[config.mk]
export PLATFORM = asap7
export DESIGN_NAME = jesd204b_dl_tx_multilane
export DESIGN_NICKNAME = d
export VERILOG_FILES = /design/src/rtl/jesd204b_dl_tx_multilane.sv
export SDC_FILE = /design/constraint.sdc
export NUM_CORES = 1
export LEC_CHECK = 0
export BUFFER_PORTS_ARGS = -buffer_cell BUFx2_ASAP7_75t_R
export CAP_MARGIN = 25
export CORE_UTILIZATION = 49
export CORNER = WC
export CTS_CLUSTER_DIAMETER = 40
export DETAILED_ROUTE_END_ITERATION = 10
export GPL_TIMING_DRIVEN = 0
export PLACE_DENSITY = 0.83
export SLEW_MARGIN = 20
export SYNTH_ARGS = -nofsm -noshare
export SYNTH_HDL_FRONTEND = slang
export SYNTH_SLANG_ARGS = --single-unit
[constraint.sdc]
# times in ps, capacitances in fF
create_clock -name clk -period 465 [get_ports clk]
set_input_delay 69.75 -clock clk [delete_from_list [all_inputs] [get_ports clk]]
set_output_delay 69.75 -clock clk [all_outputs]
set_load 1 [all_outputs]
[src/rtl/jesd204b_dl_tx_multilane.sv]
`default_nettype none
// ============================================================================
// Module   : jesd204b_dl_tx_multilane
// Brief    : JESD204B transmit data link layer for LANES lanes (4 octets per
//            lane per clk). Runs CGS -> ILAS -> DATA against the receiver's
//            SYNC~, generates the LMFC and per-octet frame/multiframe markers.
//            Optional per-lane 1 + x^14 + x^15 scrambler, compiled in only when
//            the macro JESD_DL_SCRAMBLE_EN is defined.
// Revision : 1.0 - initial release
// ============================================================================
module jesd204b_dl_tx_multilane #(
    parameter int LANES         = 2,
    parameter int OCTETS_PER_FR = 2,
    parameter int FRAMES_PER_MF = 16,
    parameter int ILAS_MF       = 4
) (
    input  logic                clk,
    input  logic                reset,
    input  logic                sync_n,
    input  logic                scramble_enable,
    input  logic [14*8-1:0]     in_config,
    input  logic [32*LANES-1:0] in,
    output logic                in_ready,
    output logic [32*LANES-1:0] out_tx,
    output logic [4*LANES-1:0]  out_k,
    output logic [3:0]          sof,
    output logic [3:0]          eof,
    output logic [3:0]          som,
    output logic [3:0]          eom,
    output logic                LMFC,
    output logic [1:0]          link_state
);

    localparam int c_FK     = OCTETS_PER_FR * FRAMES_PER_MF;
    localparam int c_MF_CYC = c_FK / 4;
    localparam int c_MF_W   = $clog2(c_MF_CYC);
    localparam int c_ILAS_W = $clog2(ILAS_MF);

    localparam logic [c_MF_W-1:0]   c_MF_LAST   = c_MF_W'(c_MF_CYC - 1);
    localparam logic [c_ILAS_W-1:0] c_ILAS_LAST = c_ILAS_W'(ILAS_MF - 1);
    localparam logic [c_ILAS_W-1:0] c_ILAS_CFG  = c_ILAS_W'(1);
    localparam logic [15:0]         c_F16       = 16'(OCTETS_PER_FR);
    localparam logic [15:0]         c_FK16      = 16'(c_FK);
    localparam logic [31:0]         c_CGS_WORD  = 32'hBCBCBCBC;

    typedef enum logic [1:0] {
        S_CGS  = 2'd0,
        S_ILAS = 2'd1,
        S_DATA = 2'd2
    } state_t;

    state_t                r_state;
    state_t                w_state_next;
    logic [c_MF_W-1:0]     r_mf_cnt;
    logic [c_ILAS_W-1:0]   r_ilas_mf;
    logic                  r_sync_d;
    logic                  r_sync_flag;
    logic                  w_mf_last;
    logic                  w_armed;
    logic                  w_ilas_done;
    logic [15:0]           w_base;
    logic [3:0]            w_sof;
    logic [3:0]            w_eof;
    logic [3:0]            w_som;
    logic [3:0]            w_eom;
    logic [31:0]           w_ilas_word;
    logic [3:0]            w_ilas_k;
    logic [32*LANES-1:0]   w_tx;
    logic [4*LANES-1:0]    w_k;

    assign w_mf_last   = (r_mf_cnt == c_MF_LAST);
    // A rising edge on SYNC~ counts immediately; the flag keeps it until LMFC.
    assign w_armed     = sync_n & (r_sync_flag | ~r_sync_d);
    assign w_ilas_done = w_mf_last & (r_ilas_mf == c_ILAS_LAST);
    assign w_base      = 16'(r_mf_cnt) << 2;
    assign link_state  = r_state;

    // Free-running multiframe counter, independent of the link state.
    always_ff @(posedge clk or negedge reset) begin
        if (!reset) begin
            r_mf_cnt <= '0;
        end else if (w_mf_last) begin
            r_mf_cnt <= '0;
        end else begin
            r_mf_cnt <= r_mf_cnt + 1'b1;
        end
    end

    // SYNC~ rising-edge capture; only meaningful while waiting in CGS.
    always_ff @(posedge clk or negedge reset) begin
        if (!reset) begin
            r_sync_d    <= 1'b0;
            r_sync_flag <= 1'b0;
        end else begin
            r_sync_d    <= sync_n;
            r_sync_flag <= (r_state == S_CGS) ? w_armed : 1'b0;
        end
    end

    // ILAS multiframe index, restarted whenever the link is not in ILAS.
    always_ff @(posedge clk or negedge reset) begin
        if (!reset) begin
            r_ilas_mf <= '0;
        end else if (r_state != S_ILAS) begin
            r_ilas_mf <= '0;
        end else if (w_mf_last) begin
            r_ilas_mf <= r_ilas_mf + 1'b1;
        end
    end

    // Link state register.
    always_ff @(posedge clk or negedge reset) begin
        if (!reset) begin
            r_state <= S_CGS;
        end else begin
            r_state <= w_state_next;
        end
    end

    // Link-up sequencing; a low SYNC~ always wins over the ILAS->DATA step.
    always_comb begin
        w_state_next = r_state;
        unique case (r_state)
            S_CGS:  if (w_armed && w_mf_last) w_state_next = S_ILAS;
            S_ILAS: begin
                if (!sync_n)          w_state_next = S_CGS;
                else if (w_ilas_done) w_state_next = S_DATA;
            end
            S_DATA: if (!sync_n) w_state_next = S_CGS;
            default: w_state_next = S_CGS;
        endcase
    end

    // Per-octet markers and the ILAS word (identical on every lane).
    always_comb begin : p_octets
        logic [15:0] v_p;
        w_sof       = '0;
        w_eof       = '0;
        w_som       = '0;
        w_eom       = '0;
        w_ilas_word = '0;
        w_ilas_k    = '0;
        for (int i = 0; i < 4; i++) begin
            v_p                  = w_base + 16'(i);
            w_sof[i]             = ((v_p % c_F16) == 16'd0);
            w_eof[i]             = ((v_p % c_F16) == (c_F16 - 16'd1));
            w_som[i]             = (v_p == 16'd0);
            w_eom[i]             = (v_p == (c_FK16 - 16'd1));
            w_ilas_word[8*i +: 8] = v_p[7:0];
            if (v_p == 16'd0) begin
                w_ilas_word[8*i +: 8] = 8'h1C;
                w_ilas_k[i]           = 1'b1;
            end else if (v_p == (c_FK16 - 16'd1)) begin
                w_ilas_word[8*i +: 8] = 8'h7C;
                w_ilas_k[i]           = 1'b1;
            end else if (r_ilas_mf == c_ILAS_CFG) begin
                if (v_p == 16'd1) begin
                    w_ilas_word[8*i +: 8] = 8'h9C;
                    w_ilas_k[i]           = 1'b1;
                end else begin
                    for (int j = 0; j < 14; j++) begin
                        if (v_p == 16'(j + 2)) w_ilas_word[8*i +: 8] = in_config[8*j +: 8];
                    end
                end
            end
        end
    end

    for (genvar l = 0; l < LANES; l++) begin : g_lane
        logic [31:0] w_din;
        logic [31:0] w_dout;
        assign w_din = in[32*l +: 32];
`ifdef JESD_DL_SCRAMBLE_EN
        localparam logic [14:0] c_SCR_SEED = 15'h7FFF;
        logic [14:0] r_scr;
        logic [14:0] w_scr_next;
        logic [31:0] w_scr_out;

        // Serial scrambler unrolled over 32 bits: octet 0 first, MSB first.
        always_comb begin : p_scramble
            logic [14:0] v_s;
            v_s       = r_scr;
            w_scr_out = '0;
            for (int o = 0; o < 4; o++) begin
                for (int b = 7; b >= 0; b--) begin
                    w_scr_out[8*o+b] = w_din[8*o+b] ^ v_s[13] ^ v_s[14];
                    v_s              = {v_s[13:0], w_scr_out[8*o+b]};
                end
            end
            w_scr_next = v_s;
        end

        // Scrambler state: reseeded on DATA entry, held while bypassed.
        always_ff @(posedge clk or negedge reset) begin
            if (!reset) begin
                r_scr <= c_SCR_SEED;
            end else if (r_state == S_ILAS && w_state_next == S_DATA) begin
                r_scr <= c_SCR_SEED;
            end else if (r_state == S_DATA && scramble_enable) begin
                r_scr <= w_scr_next;
            end
        end

        assign w_dout = scramble_enable ? w_scr_out : w_din;
`else
        assign w_dout = w_din;
`endif
        assign w_tx[32*l +: 32] = (r_state == S_DATA) ? w_dout :
                                  (r_state == S_ILAS) ? w_ilas_word : c_CGS_WORD;
        assign w_k[4*l +: 4]    = (r_state == S_DATA) ? 4'h0 :
                                  (r_state == S_ILAS) ? w_ilas_k : 4'hF;
    end

`ifndef JESD_DL_SCRAMBLE_EN
    logic w_unused;
    assign w_unused = scramble_enable;
`endif

    // Output register stage: everything leaves the block one clk after use.
    always_ff @(posedge clk or negedge reset) begin
        if (!reset) begin
            out_tx   <= '0;
            out_k    <= '0;
            sof      <= '0;
            eof      <= '0;
            som      <= '0;
            eom      <= '0;
            LMFC     <= 1'b0;
            in_ready <= 1'b0;
        end else begin
            out_tx   <= w_tx;
            out_k    <= w_k;
            sof      <= w_sof;
            eof      <= w_eof;
            som      <= w_som;
            eom      <= w_eom;
            LMFC     <= (r_mf_cnt == '0);
            in_ready <= (w_state_next == S_DATA);
        end
    end

endmodule
`default_nettype wire

* Word level (Yosys, flattened, before mapping)
Cells that the tools add are included.
Operators by class: muxes and demuxes 86, add/subtract/negate cells 5, bitwise logic cells 4, reduce and logical (&&, ||, !) cells 11, equal/unequal tests 58
Operators by type and width (count):
- 8-bit 2-to-1 mux | 59
- 6-bit by 4-bit == test with 1-bit output, second input constant | 24
- 16-bit zero test | 7
- 32-bit 2-to-1 mux | 3
- 6-bit by 3-bit == test with 1-bit output, second input constant | 12
- 6-bit by 2-bit == test with 1-bit output, second input constant | 6
- 6-bit by 1-bit == test with 1-bit output, second input constant | 3
- 6-bit by 5-bit == test with 1-bit output, second input constant | 3
- 1-bit 2-to-1 mux | 14
- 5-bit by 2-bit adder with 6-bit output, second input constant | 2
- 2-bit 2-to-1 mux | 6
- 4-bit 2-to-1 mux | 2
- 5-bit by 1-bit adder with 6-bit output, second input constant | 1
- 2-bit == test, second input constant | 3
- 3-bit by 2-bit == test with 1-bit output, second input constant | 2
- 2-bit case mux with 3 select lines | 1
- 2-bit by 1-bit == test with 1-bit output, second input constant | 2
- 3-bit by 1-bit adder with 3-bit output, second input constant | 1
- 3-bit by 1-bit == test with 1-bit output, second input constant | 1
- 3-bit == test, second input constant | 1
- 3-bit zero test | 1
- 3-bit 2-to-1 mux | 1
- 2-bit by 1-bit adder with 2-bit output, second input constant | 1
- 1-bit bitwise AND | 2
- 6 further kinds | 6
Word-level totals: output and inout bits 92, logic and storage cells 177, register bits 97, input port bits 180

* Longest topological paths before layout
Gate-level depths: netlist of the first run.
depth after elaboration 22, mapped depth 7, depth with buffers taken out 5

* Worst setup path before layout of the first run
No wires, ideal clock.
path kind flip-flop to flip-flop, start point register r_state[0] (netlist: link_state[0]), end point register out_tx[38], data arrival time 355.9 ps, slack 76.1 ps, cell stages (with the launch flop) 7, path buffers 2, setup time 33.0 ps, required time 432.0 ps, period minus slack after synthesis 388.9 ps, path through DFFASRHQNx1 INVx4 AND5x1 OA21x2 BUFx6f AO32x1 BUFx3
On the way: cells in the longest elaborated chain, start to end 3, elaborated cells between the ends (all ways) 4, classes of those cells eq/ne: 2; mux: 2
Ends and longest elaborated chain:
- from (decl) | line 52 | state_t r_state;
- from (signal assigned) | line 116 | r_state <= w_state_next;
- 2-bit by 1-bit == test with 1-bit output | line 209 | (r_state == S_ILAS) ? w_ilas_word : c_CGS_WORD;
- 32-bit 2-to-1 mux | line 209
- 32-bit 2-to-1 mux * | line 208 | assign w_tx[32*l +: 32] = (r_state == S_DATA) ? w_dout :
- net w_tx[38] | line 68 | logic [32*LANES-1:0] w_tx;
- to (signal assigned) | line 231 | out_tx <= w_tx;
- to (decl) | line 24 | output logic [32*LANES-1:0] out_tx,
The timed path passes the listed nets; every way through them passes the cells marked *. A chain may end at the register's enable or synchronous reset.

==> results of run 1 <==
[layout by cell type, fill, tap and decap left out, types with 2 or more instances in the layout]
cell         netlist  routed
OAI22x1            2       2
AND2x2            31      31
AO32x1            16      16
OAI21x1            9       9
AND3x1            29      29
TIEHIx1            1      81
NAND3x1            2       2
BUFx3              8       8
OA211x2           18      18
AND4x1             6       6
OA21x2            20      20
INVx1             89      89
INVx4              1       2
NAND2x1           24      24
AO31x2             5       5
BUFx2             56     332
BUFx16f            0       2
TIELOx1            1      10
BUFx4              0      10
BUFx10             0       3
NOR2x1             2       2
INVx2              3       3
AO211x2           16      16
AO221x1           11      11
AO22x1             4       4
OR3x1             24      24
AO21x1            52      52
XOR2x2             2       2
OR4x1             12      12
DFFASRHQNx1       80      80
INVx3              1       3
OR2x2             13      13
BUFx6f             3       3
[power breakdown]
part / internal [mW] / total (mW) / switching (mW) / leakage [nW]
Sequential: 0.127 / 0.130 / 0.00216 / 197
Clock: 0.0562 / 0.111 / 0.0547 / 34.4
Combinational: 0.0395 / 0.0691 / 0.0287 / 932
Total: 0.223 / 0.310 / 0.0856 / 1160
[worst paths after layout]
check | start | end | slack, ps | cells past startpoint
setup / recovery | in_ready$_DFF_PN0_ | link_state[1] | 22 | 4
hold reg to reg | r_mf_cnt[0]$_DFF_PN0_ | r_mf_cnt[0]$_DFF_PN0_ | 88 | 0
max in group asynchronous | reset | out_tx[9]$_DFF_PN0_ | 343 | 4
hold / removal | in[40] | out_tx[40]$_DFF_PN0_ | 6 | 2
min in group asynchronous | reset | out_tx[21]$_DFF_PN0_ | 26 | 3
setup reg to reg | link_state[0]$_DFF_PN0_ | out_tx[41]$_DFF_PN0_ | 25 | 6
[what timing repair did]
action	4_1_cts	5_1_grt
endpoints found under the hold margin	20	20
setup buffers	1	0
setup endpoints to repair	2	0
hold buffers	6	11
[per-stage QoR]
stage / util [%] / cells / setup slack, ps / cell area (um2)
after detailed placement: 68.4 / 985 / 40.7 / 98.8
after CTS: 70.1 / 1007 / 23.5 / 101
after global placement: 68.0 / 983 / 41.2 / 98.1
after global routing: 70.6 / 1018 / 6.17 / 102
final: 70.6 / 1018 / 21.9 / 102
after floorplan: - / 635 / 76.1 / 76.6
[registers in the layout, summed over array words and instances, names as in the netlist]
register,count
out_tx,64
out_k,4
r_mf_cnt,3
r_ilas_mf,2
eof,1
eom,1
in_ready,1
link_state,1
r_sync_d,1
r_sync_flag,1
som,1
[critical path, cell delays in order (launching register included)]
cell and delay, ps:
DFFASRHQNx1 99, INVx1 28, BUFx2 75, BUFx2 49, BUFx2 27
[layout make-up]
type	count	area (um2)	area share, %
Timing Repair Buffer	280	20.9	20.5
Tie cell	91	3.98	3.90
Clock inverter	3	0.233	0.229
Tap cell	88	2.57	2.52
Multi-Input combinational cell	302	32.7	32.1
Sequential cell	80	30.3	29.7
Inverter	94	4.23	4.15
Buffer	67	5.26	5.16
Clock buffer	13	1.71	1.67
[logic make-up (layout without fill, tap and decap cells)]
group                  count (synthesis)  after routing  synth area share (%)
AO/OA/AOI/OAI                        153            153                  26.0
other                                  2             91                 0.120
XOR/XNOR                               3              3                 0.662
flip-flops                            80             80                  41.7
AND/OR/NAND/NOR                      146            146                  18.3
buffers and inverters                162            457                  13.2
[metal layers]
metal	global-route usage (%)	vias up	routed length, um
M7	0	-	0
M6	0	0	0
M5	8.32	0	231
M4	6.22	189	334
M3	23.9	615	960
M2	25.6	3243	647
M1	-	2492	-
==> metrics.cfg, run 1 <==
[sta]
rsz0062_at_grt=false
final.period_utilization_pct=95.3
report.final.slew_viol_count=0
period_minus_slack_ps=443
hold_slack_ps=6.24
worstMarginPinSlew_ps=111
fin_skew_ps=7.01
max_slew_margin_pct=65.3
hold_viol=0
fmax_mhz=2260
setup_viol_count_final=0
finalSetupTns_ps=0

[routing]
via_per_inst=6.42
vias=6539
route.detailed.drc=0
first_iter_violations=140
ant_nets=0
drt_first_pass_iters=4
routed_wl_mm=2.17
routedWlPerCell_um=2.13

[finish]
drive_gt1_share_pct=51.1
n_fill_cell=835
nets=1105
syn_to_final_growth_pct=40.3
antenna_cells=0

[worst_setup_path]
critPathMaxFanout=20
required_ps=395
start_kind=flop
arrival_ps=373
worst-setup-path-type=reg2out
critPathCaptureType=output pin

[cts]
cts_resized=0
cts_max_level=3
clock_path_buffers=2
cts.sink_count=80
cts_tree=done
cts.reportedPaths.clkPinSlew_ps=37
cts_buffers=9
clk_latency_ps=94
cts_root_buffer=BUFx4

[yosys]
syn_area_per_cell_um2=0.133
synth-seq-cells=80
yosys-top-cells-area=DFFASRHQNx1 (42%), AO21x1 (6.3%), BUFx2 (5.6%)
synth_top_area_share_pct=41.7
yosysMostFrequentCell=INVx1
syn_inst=546
seq_area_frac_synth_pct=41.7
synthDistinctLibCells=35
netlist_area_um2=72.7
synth_top_flop_cell=DFFASRHQNx1
yosys.area.top_type=DFFASRHQNx1
yosys-top-cells-count=INVx1 (89), DFFASRHQNx1 (80), BUFx2 (56)
async_flop_share_pct=100
ys_warn_count=1

[floorplanning]
dieArea_um2=201
fp-row-count=44
fp.dieH_um=14.2
fp.coreArea_um2=144
initial_core_util_pct=50.4
ios=272
die_w_um=14.2

[global_route]
grt.overflow.total=0
grt_max_degree=34
grt.total_usage_pct=12.9
first_global_vias=6208
grt_pass1_wl_mm=3.13

[power_and_ir_drop]
leakage_nw=1160
power.total_mw=0.310
max-vdd-ir-drop_mv=1.52
power_density_mw_per_mm2=3040

[placement]
io_buffers=260
dp_hpwl_mm=1.76
place.gp.congestion=0.584

[outcome]
status=complete, no violations

[flow_run]
maxCapViolCount=0

[min_path]
hold_path.class=in2reg

(Power assumes the default switching activity.)
==> inputs of run 2 (changes only) <==
- ABC_AREA: unset -> 1
- CORE_UTILIZATION: 49 -> 44
- PLACE_DENSITY: 0.83 -> 0.79
- SKIP_LAST_GASP: unset -> 1
- clock period: 465 -> 370 ps (I/O delays scaled with it)
==> run 2 against run 1 <==
The flow now finishes with violations (negative setup slack); area after synthesis up 2.7%; synthesized cell count up 2.7%; die area is 12% higher; count of clock-buffer cells in the layout is 1 higher; combinational power increased by 39%; sequential share of layout area down 3.6 points; via count up 2.9%; design area grew 14%; critical path type is now reg2reg; critical endpoint is now out_tx[0]$_DFF_PN0_.
==> metrics.cfg, run 2 <==
[cts]
cts.reportedPaths.clkPinSlew_ps=38  ; about the same
cts_root_buffer=BUFx4
clock_path_buffers=2  ; unchanged
cts_buffers=9  ; unchanged
cts_tree=done
clk_latency_ps=93  ; about the same
cts.sink_count=80  ; unchanged
cts_max_level=3  ; unchanged

[routing]
vias=6730  ; +2.9%
m2_length_um=677  ; +4.6%
first_iter_violations=94  ; -33%
route.detailed.drc=0  ; unchanged
via_per_inst=5.81  ; -9.5%
wl_m3_mm=1.06  ; +10%
routedWlPerCell_um=1.94  ; -8.9%
wl_m4_um=268  ; -20%
routed_wl_mm=2.25  ; +3.6%
ant_nets=0  ; unchanged
drt_first_pass_iters=3  ; -1

[finish]
largest_reg_flops=64  ; unchanged
utilization_pct=70.5  ; -0.17 points
mostFrequentLayoutCells=BUFx2 (390), INVx1 (125), TIEHIx1 (81)
nets=1239  ; +12%
n_fill_cell=872  ; +4.4%
top_regs=out_tx (64), out_k (4), r_mf_cnt (3)
antenna_cells=0  ; unchanged
syn_to_final_growth_pct=55.3
top_register=out_tx
layout_commonest_cell=BUFx2
drive_gt1_share_pct=49.2  ; -1.9 points

[min_path]
hold_depth=3  ; +1
hold_end=out_tx[46]$_DFF_PN0_
min_from=in_config[30]
hold_path.class=in2reg

[power_and_ir_drop]
leakage_nw=1410  ; +21%
power_density_mw_per_mm2=3510  ; +16%
clkPwrFrac_pct=36.6  ; +0.8 points
switching_share_pct=28.5  ; +0.85 points
power.total_mw=0.407  ; +31%
internal-power_mw=0.290  ; +30%
power.switching_mw=0.116  ; +35%
power_frac_seq_pct=39.8  ; -2.1 points
p_comb_share_pct=23.6  ; +1.3 points
max-vdd-ir-drop_mv=1.65  ; +8.5%

[outcome]
status=complete, but fails checks
violations=negative setup slack

[sta]
fin_skew_ps=6.34  ; -0.676 ps
worstMarginPinSlew_ps=138  ; +26.6 ps
report.final.slew_viol_count=0  ; unchanged
setup_viol_count_final=29  ; +29
period_minus_slack_ps=378
fmax_mhz=2650
setup_ws_ps=-7.85  ; -29.7 ps
hold_viol=0  ; unchanged
rsz0062_at_grt=true
max_slew_margin_pct=57.0  ; -8.3 points
final.period_utilization_pct=102

[yosys]
synth-seq-cells=80  ; unchanged
syn_inst=561  ; +2.7%
synthDistinctLibCells=35  ; unchanged
synth_top_area_share_pct=40.6  ; -1.1 points
seq_area_frac_synth_pct=40.6  ; -1.1 points
synth_top_flop_cell=DFFASRHQNx1
netlist_area_um2=74.6  ; +2.7%
yosys-top-cells-count=INVx1 (129), NAND2x1 (85), DFFASRHQNx1 (80)
yosys.area.top_type=DFFASRHQNx1
yosys-top-cells-area=DFFASRHQNx1 (41%), NAND2x1 (10%), OAI21x1 (8.6%)
async_flop_share_pct=100  ; unchanged
syn_area_per_cell_um2=0.133  ; about the same
yosysMostFrequentCell=INVx1
ys_warn_count=1  ; unchanged

[worst_setup_path]
critPathMaxFanout=5  ; -75%
regToRegStartpoint=r_mf_cnt[2]$_DFF_PN0_
ff2ff_path_depth=7  ; +1
critPathCaptureType=flop
worst-setup-path-type=reg2reg
arrival_ps=438  ; +64 ps
required_ps=430  ; +35 ps
r2r-end=out_tx[0]$_DFF_PN0_
rrSetupSlack_ps=-8  ; -33 ps
start_kind=flop

[global_route]
grt_pass1_wl_mm=3.31  ; +5.9%
grt.overflow.total=0  ; unchanged
first_global_vias=6633  ; +6.8%
grt.total_usage_pct=11.9  ; -0.97 points
grt_max_degree=34  ; unchanged

[flow_run]
maxCapViolCount=0  ; unchanged

[floorplanning]
ios=272  ; unchanged
dieArea_um2=226  ; +12%
fp-row-count=47  ; +6.8%
die_w_um=15.0  ; +5.9%
fp.dieH_um=15.0  ; +5.9%
fp.coreArea_um2=164  ; +14%
initial_core_util_pct=45.4  ; -5.0 points

[placement]
place.gp.congestion=0.605  ; +3.7%
io_buffers=260  ; unchanged
place_ws_ps=-51.6  ; -92.3 ps
dp_hpwl_mm=1.75  ; -0.69%

## run 2: worst max-delay path by stage
stage                     startpoint              endpoint  depth (start not counted)
6_report       r_mf_cnt[2]$_DFF_PN0_   out_tx[0]$_DFF_PN0_                          7
5_1_grt        r_mf_cnt[2]$_DFF_PN0_   out_tx[6]$_DFF_PN0_                          7
4_1_cts        r_mf_cnt[2]$_DFF_PN0_   out_tx[5]$_DFF_PN0_                          7
3_5_place_dp   r_mf_cnt[0]$_DFF_PN0_  out_tx[18]$_DFF_PN0_                          6
3_3_place_gp   r_mf_cnt[0]$_DFF_PN0_  out_tx[18]$_DFF_PN0_                          6
2_1_floorplan  r_mf_cnt[0]$_DFF_PN0_  out_tx[18]$_DFF_PN0_                          6
## run 2: final cells by class
| cell class | instances | area [um2] | area share, % |
|---|---|---|---|
| sequential | 80 | 30.3 | 26.2 |
| timing repair buffer | 398 | 30.6 | 26.4 |
| tap | 94 | 2.74 | 2.37 |
| multi-input combinational | 300 | 35.3 | 30.4 |
| clock buffer | 14 | 1.91 | 1.65 |
| tie | 91 | 3.98 | 3.43 |
| clock inverter | 2 | 0.175 | 0.151 |
| buffer | 41 | 4.51 | 3.89 |
| inverter | 138 | 6.34 | 5.47 |
## run 2: kinds of logic (layout without fill, tap and decap cells)
family / count (synthesis) / count (layout) / synth area share, %
AOI/OAI and AO/OA: 125 / 125 / 20.5
other: 2 / 91 / 0.117
buffers and inverters: 179 / 593 / 13.2
DFF: 80 / 80 / 40.6
and+or+nand+nor: 174 / 174 / 25.3
xor gates and xnor gates: 1 / 1 / 0.215
## run 2: worst max-delay path: stages, from the launching register on
cell and delay (ps):
DFFASRHQNx1 107, BUFx12 53, NAND2x2 32, NOR2x2 32
NOR2x2 30, BUFx6f 38, OAI21x1 23, OAI22x1 25
## run 2: what timing repair did
item | 4_1_cts | 5_1_grt
endpoints found under the setup margin | 69 | 64
gates cloned | 2 | 2
setup buffers | 37 | 11
hold buffers | 79 | 5
endpoints found under the hold margin | 88 | 6
pin swaps | 22 | 11
resized for setup | 29 | 21
## run 2: power groups by stage
stage / Combinational [mW] / Clock, mW / Sequential, mW
floorplan: 0.0332 / 0 / 0.166
global placement: 0.0775 / 0 / 0.167
detailed placement: 0.0798 / 0 / 0.166
CTS: 0.0937 / 0.149 / 0.162
global route: 0.101 / 0.156 / 0.162
finish: 0.0962 / 0.149 / 0.162
## run 2: metrics by stage
| step | setup TNS, ps | instance area (um2) | cells | hold WS, ps |
|---|---|---|---|---|
| after global routing | -636 | 116 | 1158 | 1.82 |
| after global placement | -1841 | 101 | 1004 | 68.5 |
| after detailed placement | -1983 | 102 | 1006 | 64.2 |
| after CTS | -54.5 | 114 | 1140 | 1.39 |
| final | -125 | 116 | 1158 | 6.94 |
| after floorplan | -106 | 79.2 | 650 | 27.3 |
## run 2: layer usage
metal / track usage [%] / vias to the layer above
M1: - / 2626
M3: 24.0 / 514
M5: 7.93 / 6
M7: 0 / -
M4: 3.90 / 193
M2: 23.0 / 3385
M6: 0 / 6
==> inputs of run 3 (changes only) <==
- BUFFER_PORTS_ARGS: -buffer_cell BUFx2_ASAP7_75t_R -> unset
- CORE_UTILIZATION: 44 -> 58
- DONT_BUFFER_PORTS: unset -> 1
==> run 3 against run 2 <==
Final cell count decreased by 11%; first-iteration DRC count decreased by 13%; via count increased by 1.3%; design area decreased by 8.6%; clock skew increased by 1.1 ps; setup slack got worse by 2.4 ps; register-to-register slack got worse by 2 ps; worst hold slack got worse by 5.3 ps; count of clock-buffer cells in the layout decreased by 1; sequential power about the same; critical path type unchanged; combinational power decreased by 16%; die area decreased by 21%; the flow still finishes with violations (negative setup slack).
==> metrics.cfg, run 3 (synthesis gave the netlist of run 2 again) <==
[global_route]
grt.total_usage_pct=14.5  ; +2.5 points
first_global_vias=6202  ; -6.5%
grt_pass1_wl_mm=3.17  ; -4.3%
grt.overflow.total=0  ; unchanged
grt_max_degree=81  ; +140%

[finish]
syn_to_final_growth_pct=42.0
final_area_um2=106  ; -8.6%
antenna_cells=0  ; unchanged
drive_gt1_share_pct=42.5  ; -6.7 points
top_regs=out_tx (64), out_k (4), r_mf_cnt (3)
layout_commonest_cell=BUFx2
nets=1127  ; -9.0%
largest_reg_flops=64  ; unchanged
top_register=out_tx
n_fill_cell=468  ; -46%
mostFrequentLayoutCells=BUFx2 (293), INVx1 (126), TIEHIx1 (81)

[worst_setup_path]
critPathMaxFanout=5  ; unchanged
start_kind=flop
critPathCaptureType=flop
critPathCapture=out_tx[45]$_DFF_PN0_
worst-setup-path-type=reg2reg
ff2ff_path_depth=8  ; +1
regToRegStartpoint=r_mf_cnt[0]$_DFF_PN0_
r2r-end=out_tx[45]$_DFF_PN0_
crit_start=r_mf_cnt[0]$_DFF_PN0_
rrSetupSlack_ps=-10  ; -2 ps
required_ps=432  ; +2 ps
arrival_ps=442  ; +4 ps

[sta]
hold_viol=0  ; unchanged
max_slew_margin_pct=45.8  ; -11 points
fin_skew_ps=7.48  ; +1.14 ps
rsz0062_at_grt=true
report.final.slew_viol_count=0  ; unchanged
hold_slack_ps=1.64  ; -5.30 ps
period_minus_slack_ps=380  ; +2.40 ps
setup_viol_count_final=26  ; -10%
final.period_utilization_pct=103  ; +0.65 points
setup_ws_ps=-10.2  ; -2.40 ps
fmax_mhz=2630  ; -0.63%
worstMarginPinSlew_ps=174  ; +35.9 ps

[cts]
cts_root_buffer=BUFx4
clk_latency_ps=95  ; +2 ps
cts_max_level=3  ; unchanged
clock_path_buffers=2  ; unchanged
cts.sink_count=80  ; unchanged
cts.reportedPaths.clkPinSlew_ps=39  ; +2 ps
cts_tree=done
cts_buffers=9  ; unchanged

[power_and_ir_drop]
power_density_mw_per_mm2=3500  ; -0.40%
leakage_nw=1230  ; -12%
max-vdd-ir-drop_mv=3.98  ; +140%

[placement]
io_buffers=0  ; -100%
dp_hpwl_mm=1.53  ; -12%
placed_area_um2=81.6  ; -20%
place.gp.congestion=0.574  ; -5.2%

[routing]
wl_m4_um=374  ; +40%
ant_nets=0  ; unchanged
wl_m3_mm=1.17  ; +10%
routed_wl_mm=2.37  ; +5.1%
route.detailed.drc=0  ; unchanged
via_per_inst=6.60  ; +14%
routedWlPerCell_um=2.29  ; +18%
vias=6820  ; +1.3%
drt_first_pass_iters=4  ; +1
m2_length_um=650  ; -4.0%
first_iter_violations=82  ; -13%

[min_path]
min_from=in_config[110]
hold_depth=4  ; +1
hold_path.class=in2reg

[outcome]
status=complete, but fails checks
violations=negative setup slack

[floorplanning]
dieArea_um2=178  ; -21%
fp.coreArea_um2=125  ; -24%
fp-row-count=41  ; -13%
die_w_um=13.3  ; -11%
fp.dieH_um=13.3  ; -11%
initial_core_util_pct=59.7  ; +14 points
ios=272  ; unchanged

[flow_run]
maxCapViolCount=0  ; unchanged

==> run 3: cell count changes in the layout (fill, tap and decap cells not counted), sizes merged <==
cell	before	now
BUF	453	340
==> run 3: worst max-delay path, cell delays in order (launching register included) <==
cell	delay, ps
DFFASRHQNx1	93
BUFx2	37
BUFx2	30
AND2x4	34
NAND2x2	27
BUFx6f	39
OAI22x1	29
OAI21x1	30
NAND3x1	26
==> run 3: where the power goes <==
group          internal, mW  switching, mW
Combinational        0.0389         0.0406
Sequential            0.159        0.00307
Clock                0.0610         0.0667
==> run 3: stage by stage <==
stage | TNS, ps | util [%] | instances | power (mW) | setup slack [ps]
5_1_grt | -549 | 84.8 | 1033 | 0.381 | -21.2
2_1_floorplan | -106 | - | 650 | 0.199 | -7.24
3_5_place_dp | -1960 | 65.3 | 732 | 0.203 | -51.0
3_3_place_gp | -1714 | 65.3 | 732 | 0.203 | -45.0
4_1_cts | -3.17 | 78.2 | 932 | 0.356 | -1.64
6_report | -88.6 | 84.8 | 1033 | 0.371 | -10.2
==> run 3: cell type report <==
| class | instances | area (um2) | area share [%] |
|---|---|---|---|
| buffer | 41 | 4.42 | 4.17 |
| clock buffer | 13 | 1.55 | 1.46 |
| clock inverter | 2 | 0.146 | 0.138 |
| inverter | 138 | 6.37 | 6.01 |
| multi-input combinational | 300 | 34.9 | 33.0 |
| sequential | 80 | 30.3 | 28.6 |
| tap | 82 | 2.39 | 2.26 |
| tie | 91 | 3.98 | 3.76 |
| timing repair buffer | 286 | 21.8 | 20.6 |
==> run 3: worst min path at each step <==
stage / slack (ps) / to
after CTS: -11 / out_tx[54]$_DFF_PN0_
final: 2 / out_tx[62]$_DFF_PN0_
after global placement: 30 / out_tx[4]$_DFF_PN0_
after floorplan: 27 / eof[1]$_DFF_PN0_
after global routing: 0.2 / out_tx[18]$_DFF_PN0_
after detailed placement: 29 / out_tx[36]$_DFF_PN0_
==> run 3: per-layer routing <==
layer  global-route usage, %  part of all wire (%)
M3                      29.3                    49
M6                         0                     0
M4                      8.08                    16
M5                      7.14                   7.2
M7                         0                     0
M2                      27.1                    27
==> run 3: timing repair <==
item	CTS	global route
hold endpoints to repair	148	59
gates cloned	1	3
endpoints found under the setup margin	69	66
pin swaps	8	16
hold buffers	156	78
setup buffers	28	20
